### src/rtl/mux_rr_if.sv
// Handshake bundle between the four requesters, the round-robin scheduler and the 4:1 mux.
// The scheduler takes the master view; producers and the mux take the slave view.
interface mux_rr_if;
  logic [3:0] req;
  logic [3:0] gnt;
  logic [1:0] sel;
  logic       en;
  logic       busy;
  logic       switch;

  modport master (input req, output gnt, sel, en, busy, switch);
  modport slave  (output req, input gnt, sel, en, busy, switch);
endinterface

### src/rtl/mux_rr_scheduler.sv
// Round-robin owner scheduler for a shared 4:1 mux: time-sliced ownership with an
// optional break-before-make gap (en low) between owners.
module mux_rr_scheduler #(
  parameter int SLOT_CYCLES = 8,  // 1..255
  parameter int GAP_CYCLES  = 1   // 0..15, 0 = direct handover
) (
  input  logic      clk,
  input  logic      rst,
  mux_rr_if.master  bus
);

  localparam logic [1:0] IDLE  = 2'd0;
  localparam logic [1:0] GRANT = 2'd1;
  localparam logic [1:0] GAP   = 2'd2;

  localparam logic [7:0] SLOT_LAST = 8'(SLOT_CYCLES - 1);
  localparam logic [3:0] GAP_LAST  = 4'((GAP_CYCLES > 0) ? GAP_CYCLES - 1 : 0);

  logic [1:0] state;
  logic [7:0] slot_cnt;
  logic [3:0] gap_cnt;
  logic [1:0] last;
  logic [3:0] gnt_q;
  logic [1:0] sel_q;
  logic       en_q, busy_q, switch_q;

  // Returns {found, index}: first set request scanning from one past `from`, wrapping 3->0,
  // so `from` itself is the last candidate considered.
  function automatic logic [2:0] pick(input logic [3:0] r, input logic [1:0] from);
    logic [1:0] idx;
    pick = 3'b000;
    for (int i = 4; i >= 1; i--) begin
      idx = from + 2'(i);
      if (r[idx]) pick = {1'b1, idx};
    end
  endfunction

  logic [2:0] win;
  logic       exit_now, slot_end, gap_done;
  logic       take_grant, to_gap, go_idle;

  assign win      = pick(bus.req, last);
  assign slot_end = (slot_cnt == SLOT_LAST);
  assign exit_now = (state == GRANT) &&
                    (!bus.req[sel_q] || (slot_end && |(bus.req & ~gnt_q)));
  assign gap_done = (state == GAP) && (gap_cnt == GAP_LAST);

  // NOTE: every always_comb output gets a default first so no path leaves it unassigned (no latch).
  always_comb begin
    take_grant = 1'b0;
    to_gap     = 1'b0;
    go_idle    = 1'b0;
    case (state)
      IDLE:  take_grant = win[2];
      GRANT: if (exit_now) begin
               if (GAP_CYCLES > 0) to_gap = 1'b1;
               else if (win[2])    take_grant = 1'b1;
               else                go_idle = 1'b1;
             end
      GAP:   if (gap_done) begin
               take_grant = win[2];
               go_idle    = !win[2];
             end
      default: go_idle = 1'b1;
    endcase
  end

  // NOTE: sequential state uses non-blocking assignments so every register sees pre-edge values.
  always_ff @(posedge clk or posedge rst) begin
    if (rst) begin
      state    <= IDLE;
      slot_cnt <= 8'd0;
      gap_cnt  <= 4'd0;
      last     <= 2'd3;
      gnt_q    <= 4'b0000;
      sel_q    <= 2'b00;
      en_q     <= 1'b0;
      busy_q   <= 1'b0;
      switch_q <= 1'b0;
    end else begin
      switch_q <= exit_now;

      if (take_grant) begin
        state    <= GRANT;
        gnt_q    <= 4'b0001 << win[1:0];
        sel_q    <= win[1:0];
        last     <= win[1:0];
        en_q     <= 1'b1;
        busy_q   <= 1'b1;
        slot_cnt <= 8'd0;
      end else if (to_gap) begin
        state   <= GAP;
        gnt_q   <= 4'b0000;
        en_q    <= 1'b0;
        gap_cnt <= 4'd0;
      end else if (go_idle) begin
        state  <= IDLE;
        gnt_q  <= 4'b0000;
        en_q   <= 1'b0;
        busy_q <= 1'b0;
      end else if (state == GRANT) begin
        // Slot expiry with nobody else waiting just starts a fresh slot for the same owner.
        slot_cnt <= slot_end ? 8'd0 : slot_cnt + 8'd1;
      end else if (state == GAP) begin
        gap_cnt <= gap_cnt + 4'd1;
      end
    end
  end

  assign bus.gnt    = gnt_q;
  assign bus.sel    = sel_q;
  assign bus.en     = en_q;
  assign bus.busy   = busy_q;
  assign bus.switch = switch_q;

endmodule

### src/flat_wrapper.sv
// flat-port wrapper written by rule: the top's interface ports become plain ports
module mux_rr_scheduler_flat 
#(
  parameter int SLOT_CYCLES = 8,           
  parameter int GAP_CYCLES  = 1                                
)
  (clk, rst, bus_req, bus_gnt, bus_sel, bus_en, bus_busy, bus_switch);
  mux_rr_if bus_i ();
  input  logic clk;
  input  logic rst;
  input wire logic [$bits(bus_i.req)-1:0] bus_req;
  output wire logic [$bits(bus_i.gnt)-1:0] bus_gnt;
  output wire logic [$bits(bus_i.sel)-1:0] bus_sel;
  output wire logic [$bits(bus_i.en)-1:0] bus_en;
  output wire logic [$bits(bus_i.busy)-1:0] bus_busy;
  output wire logic [$bits(bus_i.switch)-1:0] bus_switch;
  assign bus_i.req = bus_req;
  assign bus_gnt = bus_i.gnt;
  assign bus_sel = bus_i.sel;
  assign bus_en = bus_i.en;
  assign bus_busy = bus_i.busy;
  assign bus_switch = bus_i.switch;
  mux_rr_scheduler #(.SLOT_CYCLES(SLOT_CYCLES), .GAP_CYCLES(GAP_CYCLES)) u_core (.clk(clk), .rst(rst), .bus(bus_i));
endmodule
### config.mk
export PLATFORM = asap7
export DESIGN_NAME = mux_rr_scheduler_flat
export DESIGN_NICKNAME = d
export VERILOG_FILES = /design/src/rtl/mux_rr_if.sv /design/src/rtl/mux_rr_scheduler.sv /design/src/flat_wrapper.sv
export SDC_FILE = /design/constraint.sdc
export NUM_CORES = 1
export LEC_CHECK = 0
export ABC_AREA = 1
export ABC_CLOCK_PERIOD_IN_PS = 434
export BUFFER_PORTS_ARGS = -buffer_cell BUFx4_ASAP7_75t_R
export CORE_ASPECT_RATIO = 1.25
export CORE_MARGIN = 1.2
export CORE_UTILIZATION = 60
export CORNER = BC
export DETAILED_ROUTE_END_ITERATION = 7
export PLACE_DENSITY = 0.81
export SETUP_SLACK_MARGIN = 30.0
export SLEW_MARGIN = 20
export SYNTH_ARGS = -nofsm -noshare
export SYNTH_HDL_FRONTEND = slang
export SYNTH_SLANG_ARGS = --single-unit
### constraint.sdc
# times in ps, capacitances in fF
create_clock -name clk -period 434 [get_ports clk]
set_input_delay 21.7 -clock clk [delete_from_list [all_inputs] [get_ports clk]]
set_output_delay 21.7 -clock clk [all_outputs]
set_load 0.5 [all_outputs]
After elaboration in Yosys (flattened, before gate mapping). Index checks and enable logic that the tools add are counted. W data, S select, Z words.

Register bits: 25. Bits of input ports: 6. Output and inout bits: 9. Logic and storage cells: 87.

Add/subtract/negate cells: 5. $lt $le $gt $ge: 5. Equality and inequality tests: 7. Shift operators: 1. Muxes and demuxes: 40. Bitwise operators: 3. Reductions and logical operators: 17.

Operators by type and width (count): $mux W8 (5); $mux W4 (7); $lt A2 B3 Y1 const B (5); $mux W1 (14); $mux W3 (4); $bmux W1 S2 (5); $add A8 B1 Y8 const B (1); $eq A8 B3 Y1 const B (1); $ne A2 B1 Y1 const B (4); $mux W2 (3); $reduce_bool A2 Y1 (3); $add A2 B2 Y2 const B (2); $add A4 B1 Y4 const B (1); $and A4 B4 Y4 (1); $logic_not A4 Y1 (1); $not A4 Y4 (1); $pmux W1 S2 (2); $reduce_and A4 Y1 (1); $reduce_or A4 Y1 (1); $shl A1 B2 Y4 const A (1); $logic_and A1 B1 Y1 (3); $reduce_and A3 Y1 (1); $reduce_bool A3 Y1 (1); $add A2 B1 Y2 const B (1); 8 further kinds (9).

Longest topological paths before layout. Gate-level depths: netlist (run 1).

Depth in word-level cells: 12. Depth in mapped cells: 12. Gate-level depth less buffers: 10.

Least setup slack after synthesis (run 1). OpenSTA, ideal clock, no wires.

Kind: reg-to-reg. From: reg u_core.last[0]. To: reg u_core.slot_cnt[0]. Library setup time: 15.8 ps. Data arrival time: 198.5 ps. Required time: 418.2 ps. Path slack: 219.7 ps. Cell stages (with the launch flop): 10. Buffers on the path: 3. Clock period less this slack: 214.3 ps. Cells stage by stage: DFFASRHQNx1 BUFx6f BUFx12f OAI21x1 NOR2x2 NAND2x2 AND2x4 BUFx12f OAI21x1 OAI21x1.

Longest elaborated chain between the ends: 11. Elaborated cells on any way between the ends: 25. Those cells by class: add/sub: 3; eq/ne: 2; mux: 17; reduce/logical: 3.

Ends and longest elaborated chain: from (decl) (line mux_rr_scheduler.sv:22) `logic [1:0] last;`; from (signal assigned) (line mux_rr_scheduler.sv:87) `last <= win[1:0];`; $add A2 B2 Y2 or $bmux W1 S2 (tied branches) (line mux_rr_scheduler.sv:33, mux_rr_scheduler.sv:34); $bmux W1 S2 or $mux W1 (tied branches) (line mux_rr_scheduler.sv:34) `if (r[idx]) pick = {1'b1, idx};`; $mux W1 (implied by the code) or $mux W3 (tied branches) (line mux_rr_scheduler.sv:34); $mux W3 (2 in a row) (line mux_rr_scheduler.sv:34); $mux W3 (*) (line mux_rr_scheduler.sv:34); $logic_not A1 Y1 (line mux_rr_scheduler.sv:62) `go_idle = !win[2];`; $mux W1 (line mux_rr_scheduler.sv:60) `GAP: if (gap_done) begin`; $pmux W1 S2 (line mux_rr_scheduler.sv:53) `case (state)`; $ne A2 B1 Y1 (no source line); $reduce_and A3 Y1 (no source line); to (signal assigned) (line mux_rr_scheduler.sv:103) `slot_cnt <= slot_end ? 8'd0 : slot_cnt + 8'd1;`; to (decl) (line mux_rr_scheduler.sv:20) `logic [7:0] slot_cnt;`.

Every way passes the cells marked *; elsewhere a longest branch is shown, timed or not. The select of a mux whose other input is x is not followed. A chain may end at the register's enable or synchronous reset.

Worst setup path in the final report (run 1).
From: reg u_core.last[0]. To: reg u_core.slot_cnt[1].

Same word-level chain as after synthesis.

==> metrics, run 1 <==
Reg2Reg Setup Slack=160 ps; skew final=3.78 ps; Critical path buffers and inverters=2; final hold slack=21.7 ps; CP peak stage delay=98 ps; Clock Tree Buf Depth=2; Reg clk slew, reported paths=30 ps; post-cts resize count=0; gr busiest metal=M3; Relative slew margins=53.3%; fin cells=287; RD Place Congestion=0.490; # rows=26; Root Buffer=BUFx2; M3 GRT Util=15.8%; fin crit period=274 ps; Yosys reg bits=24; status=completed; most frequent cell after synthesis=INVx1; WL per Instance=1.51 um; die area=81.2 um^2; static leakage=14.4 nW; Worst Path Arrival=298 ps; Pwr Density=19,300 nW/um^2; dpl cells=283; Mapped Cells=199; Antenna Nets Post-Route=0; crit path cell chain=INVx4 > NAND2x2 > NAND2x2 > NAND2x2 > INVx2 > NAND2x2 > AND2x4 > OAI21x1 > OAI21x1; top cells by instance count after synthesis=INVx1, OAI21x1, DFFASRHQNx1; CTS tree=done; Crit. End Element=register; via/cell ratio=5.95; routed vias=1,708; Post-layout nets=242; area grow syn2layout=13.1%; fin. max-slew vios=0; TritonCTS buffer count=3; Unique masters post-synth=28; M4 Use GR=1.44%; Port Buffer Count=14; largest family of logic cells by synthesized area=simple AND/OR/NAND/NOR gates; DRC errors left=0; syn avg cell area=0.131 um^2; global-route wire length before repair=739 um; post-synthesis compound-gate area fraction=24.4%; Worst R2R Path Depth=9; Clock Latency Late Sink=37 ps; VDD IR-drop max=8.36 mV; Synth area leaders=DFFASRHQNx1, OAI21x1, NAND2x1, INVx1, NOR2x1; sequential fraction of the synthesis area=34.8%; die span in y=9.78 um; final core utilization=72.2%; vias in the first global route=1,656; Crit Reg-Reg Endpoint=u_core.slot_cnt[1]$_DFFE_PP0P_; final period utilization=63.2%; Setup TNS=0 ps; initial detailed-routing violation count=14; Synth top area share=34.8%; CTS sink cnt=24; type of origin of the critical path=register; CP top delay family=flip-flops; Setup Viol. Count Final=0; RSZ-0062 raised after global routing=false; total congestion overflow=0; # Max-Cap Violations=0; CP required=458 ps; detailed placement HPWL=362 um; drt pass-1 iters=2; largest net degree at the start of global routing=25; Initial Util=63.9%; area leader, netlist=DFFASRHQNx1; Synth warnings=1; total chip power=570 uW; Most used DFF post-synth=DFFASRHQNx1; Adder-Cell Fraction of Synth Area=0%; RR Startpoint=u_core.last[0]$_DFFE_PP1P_; Die Width=8.30 um; Hold WC Path Type=input pin to asynchronous set/reset pin; M2 wire length=157 um; final hold violations=0; fraction of registers with async set/reset=100%; CP Class=register to register; Fmax achieved=3.65 GHz; All-Layer GR Usage=6.87%; Routed WL=432 um; DR WL M3=242 um; grt M2 use=14.1%; Hold-fix buffers, CTS=0; antenna cells=0; crit-path max FO=15; share of cells above drive strength 1=20.4%; M4 Wirelength=22 um; Post-Syn Area=26.1 um^2; CORE AREA=40.9 um^2; slowest CP cell=DFFASRHQNx1; Worst Tran Pin Value=149 ps; post-synthesis xor/xnor area fraction=5.52%; I/O pins=15; Simple-Gate Fraction of Synth Area=24.9%; Setup Buffers After CTS=0; CP most frequent cell=NAND2x2; H-tree levels=1
area by class of cell:
cell class / count / area (um^2)
Timing Repair Buffer: 14 / 1.43
Fill cell: 233 / 11.4
Clock inverter: 1 / 0.0729
Clock buffer: 3 / 0.219
Tap cell: 52 / 1.52
Sequential cell: 24 / 9.10
Tie cell: 24 / 1.05
Multi-Input combinational cell: 129 / 14.3
Inverter: 40 / 1.84
layer usage:
| layer | up-vias | part of all wire [%] |
|---|---|---|
| M2 | 948 | 36 |
| M1 | 673 | - |
| M3 | 72 | 56 |
| M4 | 15 | 5.1 |
| M6 | 0 | 0 |
| M7 | - | 0 |
| M5 | 0 | 2.1 |
where the power goes:
group | switching (mW) | internal, mW | total [mW]
Clock | 0.0262 | 0.0108 | 0.0371
Combinational | 0.246 | 0.143 | 0.388
Sequential | 0.0352 | 0.109 | 0.144
state kept, by name, indices dropped and copies added, names as in the netlist:
name and count:
u_core.slot_cnt 8, u_core.bus.gnt 4, u_core.gap_cnt 4, u_core.bus.sel 2
u_core.last 2, u_core.state 2, u_core.bus.busy 1, u_core.bus.switch 1
worst max path at each step:
stage / end / from / cells after the start
3_5_place_dp: u_core.slot_cnt[6]$_DFFE_PP0P_ / u_core.last[0]$_DFFE_PP1P_ / 9
6_report: u_core.slot_cnt[1]$_DFFE_PP0P_ / u_core.last[0]$_DFFE_PP1P_ / 9
5_1_grt: u_core.slot_cnt[7]$_DFFE_PP0P_ / u_core.last[0]$_DFFE_PP1P_ / 9
2_1_floorplan: u_core.slot_cnt[0]$_DFFE_PP0P_ / u_core.last[0]$_DFFE_PP1P_ / 9
3_3_place_gp: u_core.slot_cnt[6]$_DFFE_PP0P_ / u_core.last[0]$_DFFE_PP1P_ / 8
4_1_cts: u_core.slot_cnt[1]$_DFFE_PP0P_ / u_core.last[0]$_DFFE_PP1P_ / 9
cell usage in the layout, fill, tap and decap left out, drive strengths merged:
cell type and instances:
NAND2 27, AOI22 1, OAI21 35, BUF 17, XNOR2 1, TIEHI 24, NOR2 17, OA21 5
AO22 1, NAND3 6, AND4 1, AOI21 5, INV 41, AND3 6, DFFASRHQN 24, NOR3 1
XOR2 8, AND2 5, AO21 9, OAI22 1
worst reg2reg max path, stage delays in order (launching register included):
cell         delay (ps)
DFFASRHQNx1          98
INVx4                19
NAND2x2              16
NAND2x2              12
NAND2x2              13
INVx2                 8
NAND2x2              15
AND2x4               26
OAI21x1              33
OAI21x1              21
through the flow:
stage	cell area (um^2)	setup slack, ps
2_1_floorplan	27.1	220
3_3_place_gp	29.3	170
3_5_place_dp	29.3	164
4_1_cts	29.6	160
5_1_grt	29.6	149
6_report	29.6	160
cells by family (layout without fill, tap and decap cells):
group | count (synthesis) | count (layout)
simple gates | 63 | 63
compound gates | 57 | 57
buf+inv | 45 | 58
flops | 24 | 24
xor+xnor | 9 | 9
other cells | 1 | 24
No activity file was read; power rests on OpenSTA's default activity.
==> run 2: changes to the inputs <==
--- a/config.mk
+++ b/config.mk
@@ -5,15 +5,15 @@
 export SDC_FILE = /design/constraint.sdc
 export NUM_CORES = 1
 export LEC_CHECK = 0
-export ABC_AREA = 1
-export ABC_CLOCK_PERIOD_IN_PS = 434
+export ABC_AREA = 0
+export ABC_CLOCK_PERIOD_IN_PS = 240
 export BUFFER_PORTS_ARGS = -buffer_cell BUFx4_ASAP7_75t_R
 export CORE_ASPECT_RATIO = 1.25
 export CORE_MARGIN = 1.2
-export CORE_UTILIZATION = 60
+export CORE_UTILIZATION = 53
 export CORNER = BC
 export DETAILED_ROUTE_END_ITERATION = 7
-export PLACE_DENSITY = 0.81
+export PLACE_DENSITY = 0.77
 export SETUP_SLACK_MARGIN = 30.0
 export SLEW_MARGIN = 20
 export SYNTH_ARGS = -nofsm -noshare
==> constraint.sdc (replaced) <==
# times in ps, capacitances in fF
create_clock -name clk -period 240 [get_ports clk]
set_input_delay 12 -clock clk [delete_from_list [all_inputs] [get_ports clk]]
set_output_delay 12 -clock clk [all_outputs]
set_load 0.5 [all_outputs]
==> run 2 against run 1 <==
Cell count fell by 18%. Utilization fell by 5.8 points. Sequential power increased by 66%. Largest cell class unchanged. Non-clock buffer count rose by 2. Global-route usage shrank 0.57 points. Synthesized cell count decreased by 26%. Cell area decreased by 16%. Clock skew is 0.60 ps lower. Register-to-register slack got worse by 120 ps. Fmax up 34%. Wire length down 16%. Power is 18% higher.
==> metrics, run 2 <==
fin. max-slew vios=0 (unchanged); Most flops, register=u_core.slot_cnt; Yosys reg bits=24 (unchanged); RD Place Congestion=0.487 (-0.61%); CTS tree=done; area of the multi-input gates=10.3 um^2 (-28%); Reg2Reg Setup Slack=35 ps (-125 ps); antenna cells=0 (unchanged); dpl cells=232 (-18%); Synth area leaders=DFFASRHQNx1, INVx1, NAND2x1, AND3x1, OAI21x1; Worst Tran Pin Value=156 ps (+6.37 ps); total congestion overflow=0 (unchanged); Die Width=8.05 um (-3.1%); Relative slew margins=51.3% (-2.0 points); H-tree levels=1 (unchanged); Post-layout nets=193 (-20%); final period utilization=85.4% (+22 points); post-synthesis xor/xnor area fraction=0.760% (-4.8 points); routed vias=1,513 (-11%); Antenna Nets Post-Route=0 (unchanged); Mapped Cells=147 (-26%); Pwr Density=27,100 nW/um^2 (+40%); share of cells above drive strength 1=25.8% (+5.4 points); fin crit period=205 ps (-69.2 ps); register area=9.10 um^2 (unchanged); largest family of logic cells by synthesized area=compound AO/OA/AOI/OAI gates; detailed placement HPWL=281 um (-22%); Cell Area, Placed=24.6 um^2 (-16%); static leakage=11.3 nW (-21%); via/cell ratio=6.41 (+7.7%); type of origin of the critical path=register; top cells by instance count after synthesis=DFFASRHQNx1, INVx1, NAND2x1; Fill cells=212 (-9.0%); Setup Buffers After CTS=0 (unchanged); Setup Viol. Count Final=0 (unchanged); fraction of registers with async set/reset=100% (unchanged); largest net degree at the start of global routing=25 (unchanged); Crit. End Element=register; Initial Util=56.2% (-7.6 points); die area=76.1 um^2 (-6.3%); # Max-Cap Violations=0 (unchanged); Worst Path Arrival=230 ps (-68 ps); Most used DFF post-synth=DFFASRHQNx1; most frequent cells in the layout=INVx1, DFFASRHQNx1, TIEHIx1; Clock Latency Late Sink=37 ps (about the same); CP Class=register to register; crit path cell chain=NOR3x1 > AND3x1 > AOI221x1 > AND5x1 > OA21x2; Setup TNS=0 ps (unchanged); fin cells=236 (-18%); Synth warnings=1 (unchanged); All-Layer GR Usage=6.30% (-0.57 points); CP peak stage delay=61 ps (-37 ps); post-synthesis compound-gate area fraction=25.9% (+1.5 points); area leader, netlist=DFFASRHQNx1; Port Buffer Count=14 (unchanged); CTS sink cnt=24 (unchanged); I/O pins=15 (unchanged); vias in the first global route=1,484 (-10%); Root Buffer=BUFx2; Fmax achieved=4.88 GHz (+34%); Simple-Gate Fraction of Synth Area=22.2% (-2.7 points); syn avg cell area=0.144 um^2 (+9.3%); global-route wire length before repair=648 um (-12%); Synth top area share=43.1% (+8.3 points); VDD IR-drop max=8.99 mV (+7.5%); slowest CP cell=DFFASRHQNx1; final hold violations=0 (unchanged); CP required=265 ps (-193 ps); # rows=25 (-3.8%); Unique masters post-synth=34 (+21%); skew final=3.18 ps (-0.599 ps); final core utilization=66.4% (-5.8 points); crit-path max FO=7 (-8); Adder-Cell Fraction of Synth Area=0% (unchanged); DRC errors left=0 (unchanged); status=completed; area grow syn2layout=18.1%; TritonCTS buffer count=3 (unchanged); CORE AREA=37.5 um^2 (-8.3%); Reg clk slew, reported paths=31 ps (about the same); initial detailed-routing violation count=44 (+30); Clock Tree Buf Depth=2 (unchanged); final instance area=24.9 um^2 (-16%); die span in y=9.46 um (-3.3%); max reg flops=8 (unchanged); Post-Syn Area=21.1 um^2 (-19%); drt pass-1 iters=4 (+2); RSZ-0062 raised after global routing=false; final hold slack=13.7 ps (-8.05 ps); WL per Instance=1.54 um (+2.5%); Routed WL=364 um (-16%); sequential fraction of the synthesis area=43.1% (+8.3 points); Hold WC Path Type=input pin to register
[run 2: cell types whose count changed in the layout (fill, tap and decap cells not counted), sizes merged, moves of 5 or more]
cell   delta
XOR2      -7
INV      -15
NOR2     -14
OAI21    -28
OR3       +5
NAND3     -6
OA211     +5
NAND2    -15
AO32      +5
[run 2: metrics by stage]
stage | power (mW) | setup slack [ps]
after floorplan | 0.558 | 49.3
after global placement | 0.606 | 31.9
after detailed placement | 0.611 | 30.3
after CTS | 0.677 | 36.1
after global routing | 0.705 | 31.4
final | 0.675 | 35.1
[run 2: power by group]
part | internal, mW | total [mW] | switching, mW
sequential | 0.185 | 0.239 | 0.0541
combinational | 0.164 | 0.368 | 0.204
clock | 0.0196 | 0.0678 | 0.0482
[run 2: final timing paths]
kind / cells after the start / startpoint / endpoint
min in group asynchronous: 2 / rst / u_core.gap_cnt[3]$_DFFE_PP0P_
max reg2reg: 5 / u_core.slot_cnt[1]$_DFFE_PP0P_ / u_core.slot_cnt[5]$_DFFE_PP0P_
min reg2reg: 1 / u_core.last[0]$_DFFE_PP1P_ / u_core.last[0]$_DFFE_PP1P_
max in group asynchronous: 2 / rst / u_core.last[1]$_DFFE_PP1P_
max: 5 / u_core.slot_cnt[1]$_DFFE_PP0P_ / u_core.slot_cnt[5]$_DFFE_PP0P_
min: 4 / bus_req[3] / u_core.slot_cnt[3]$_DFFE_PP0P_
[run 2: layer usage]
metal	track usage [%]	share of wire, %	routed length (um)
M2	12.3	34	125
M3	14.2	55	200
M4	2.06	8.2	30
M5	1.77	1.9	7
M6	0	0	0
M7	0	0	0
[run 2: critical path, delay by kind of cell (launching register included)]
kind | cells | cell delay (ps)
AND/OR/NAND/NOR | 3 | 80
AO/OA/AOI/OAI | 2 | 50
flip-flops | 1 | 61
[run 2: timing repair]
item / CTS / global route
gates resized for setup: 1 / 0
hold buffers: 0 / 0
endpoints found under the setup margin: 5 / 0
[run 2: final cells by class]
class	count	share of cell area, %
clock buffers	3	0.877
clock inverters	1	0.292
inverters	25	4.44
multi-input cells	93	41.4
flip-flops and latches	24	36.5
well taps	50	5.85
tie cells	24	4.21
repair buffers	16	6.43
[run 2: kinds of logic (layout without fill, tap and decap cells)]
family	count (synthesis)	in the layout
flip-flops	24	24
AO/OA/AOI/OAI	44	44
XOR/XNOR	1	1
other	1	24
buffers and inverters	29	45
AND/OR/NAND/NOR	48	48
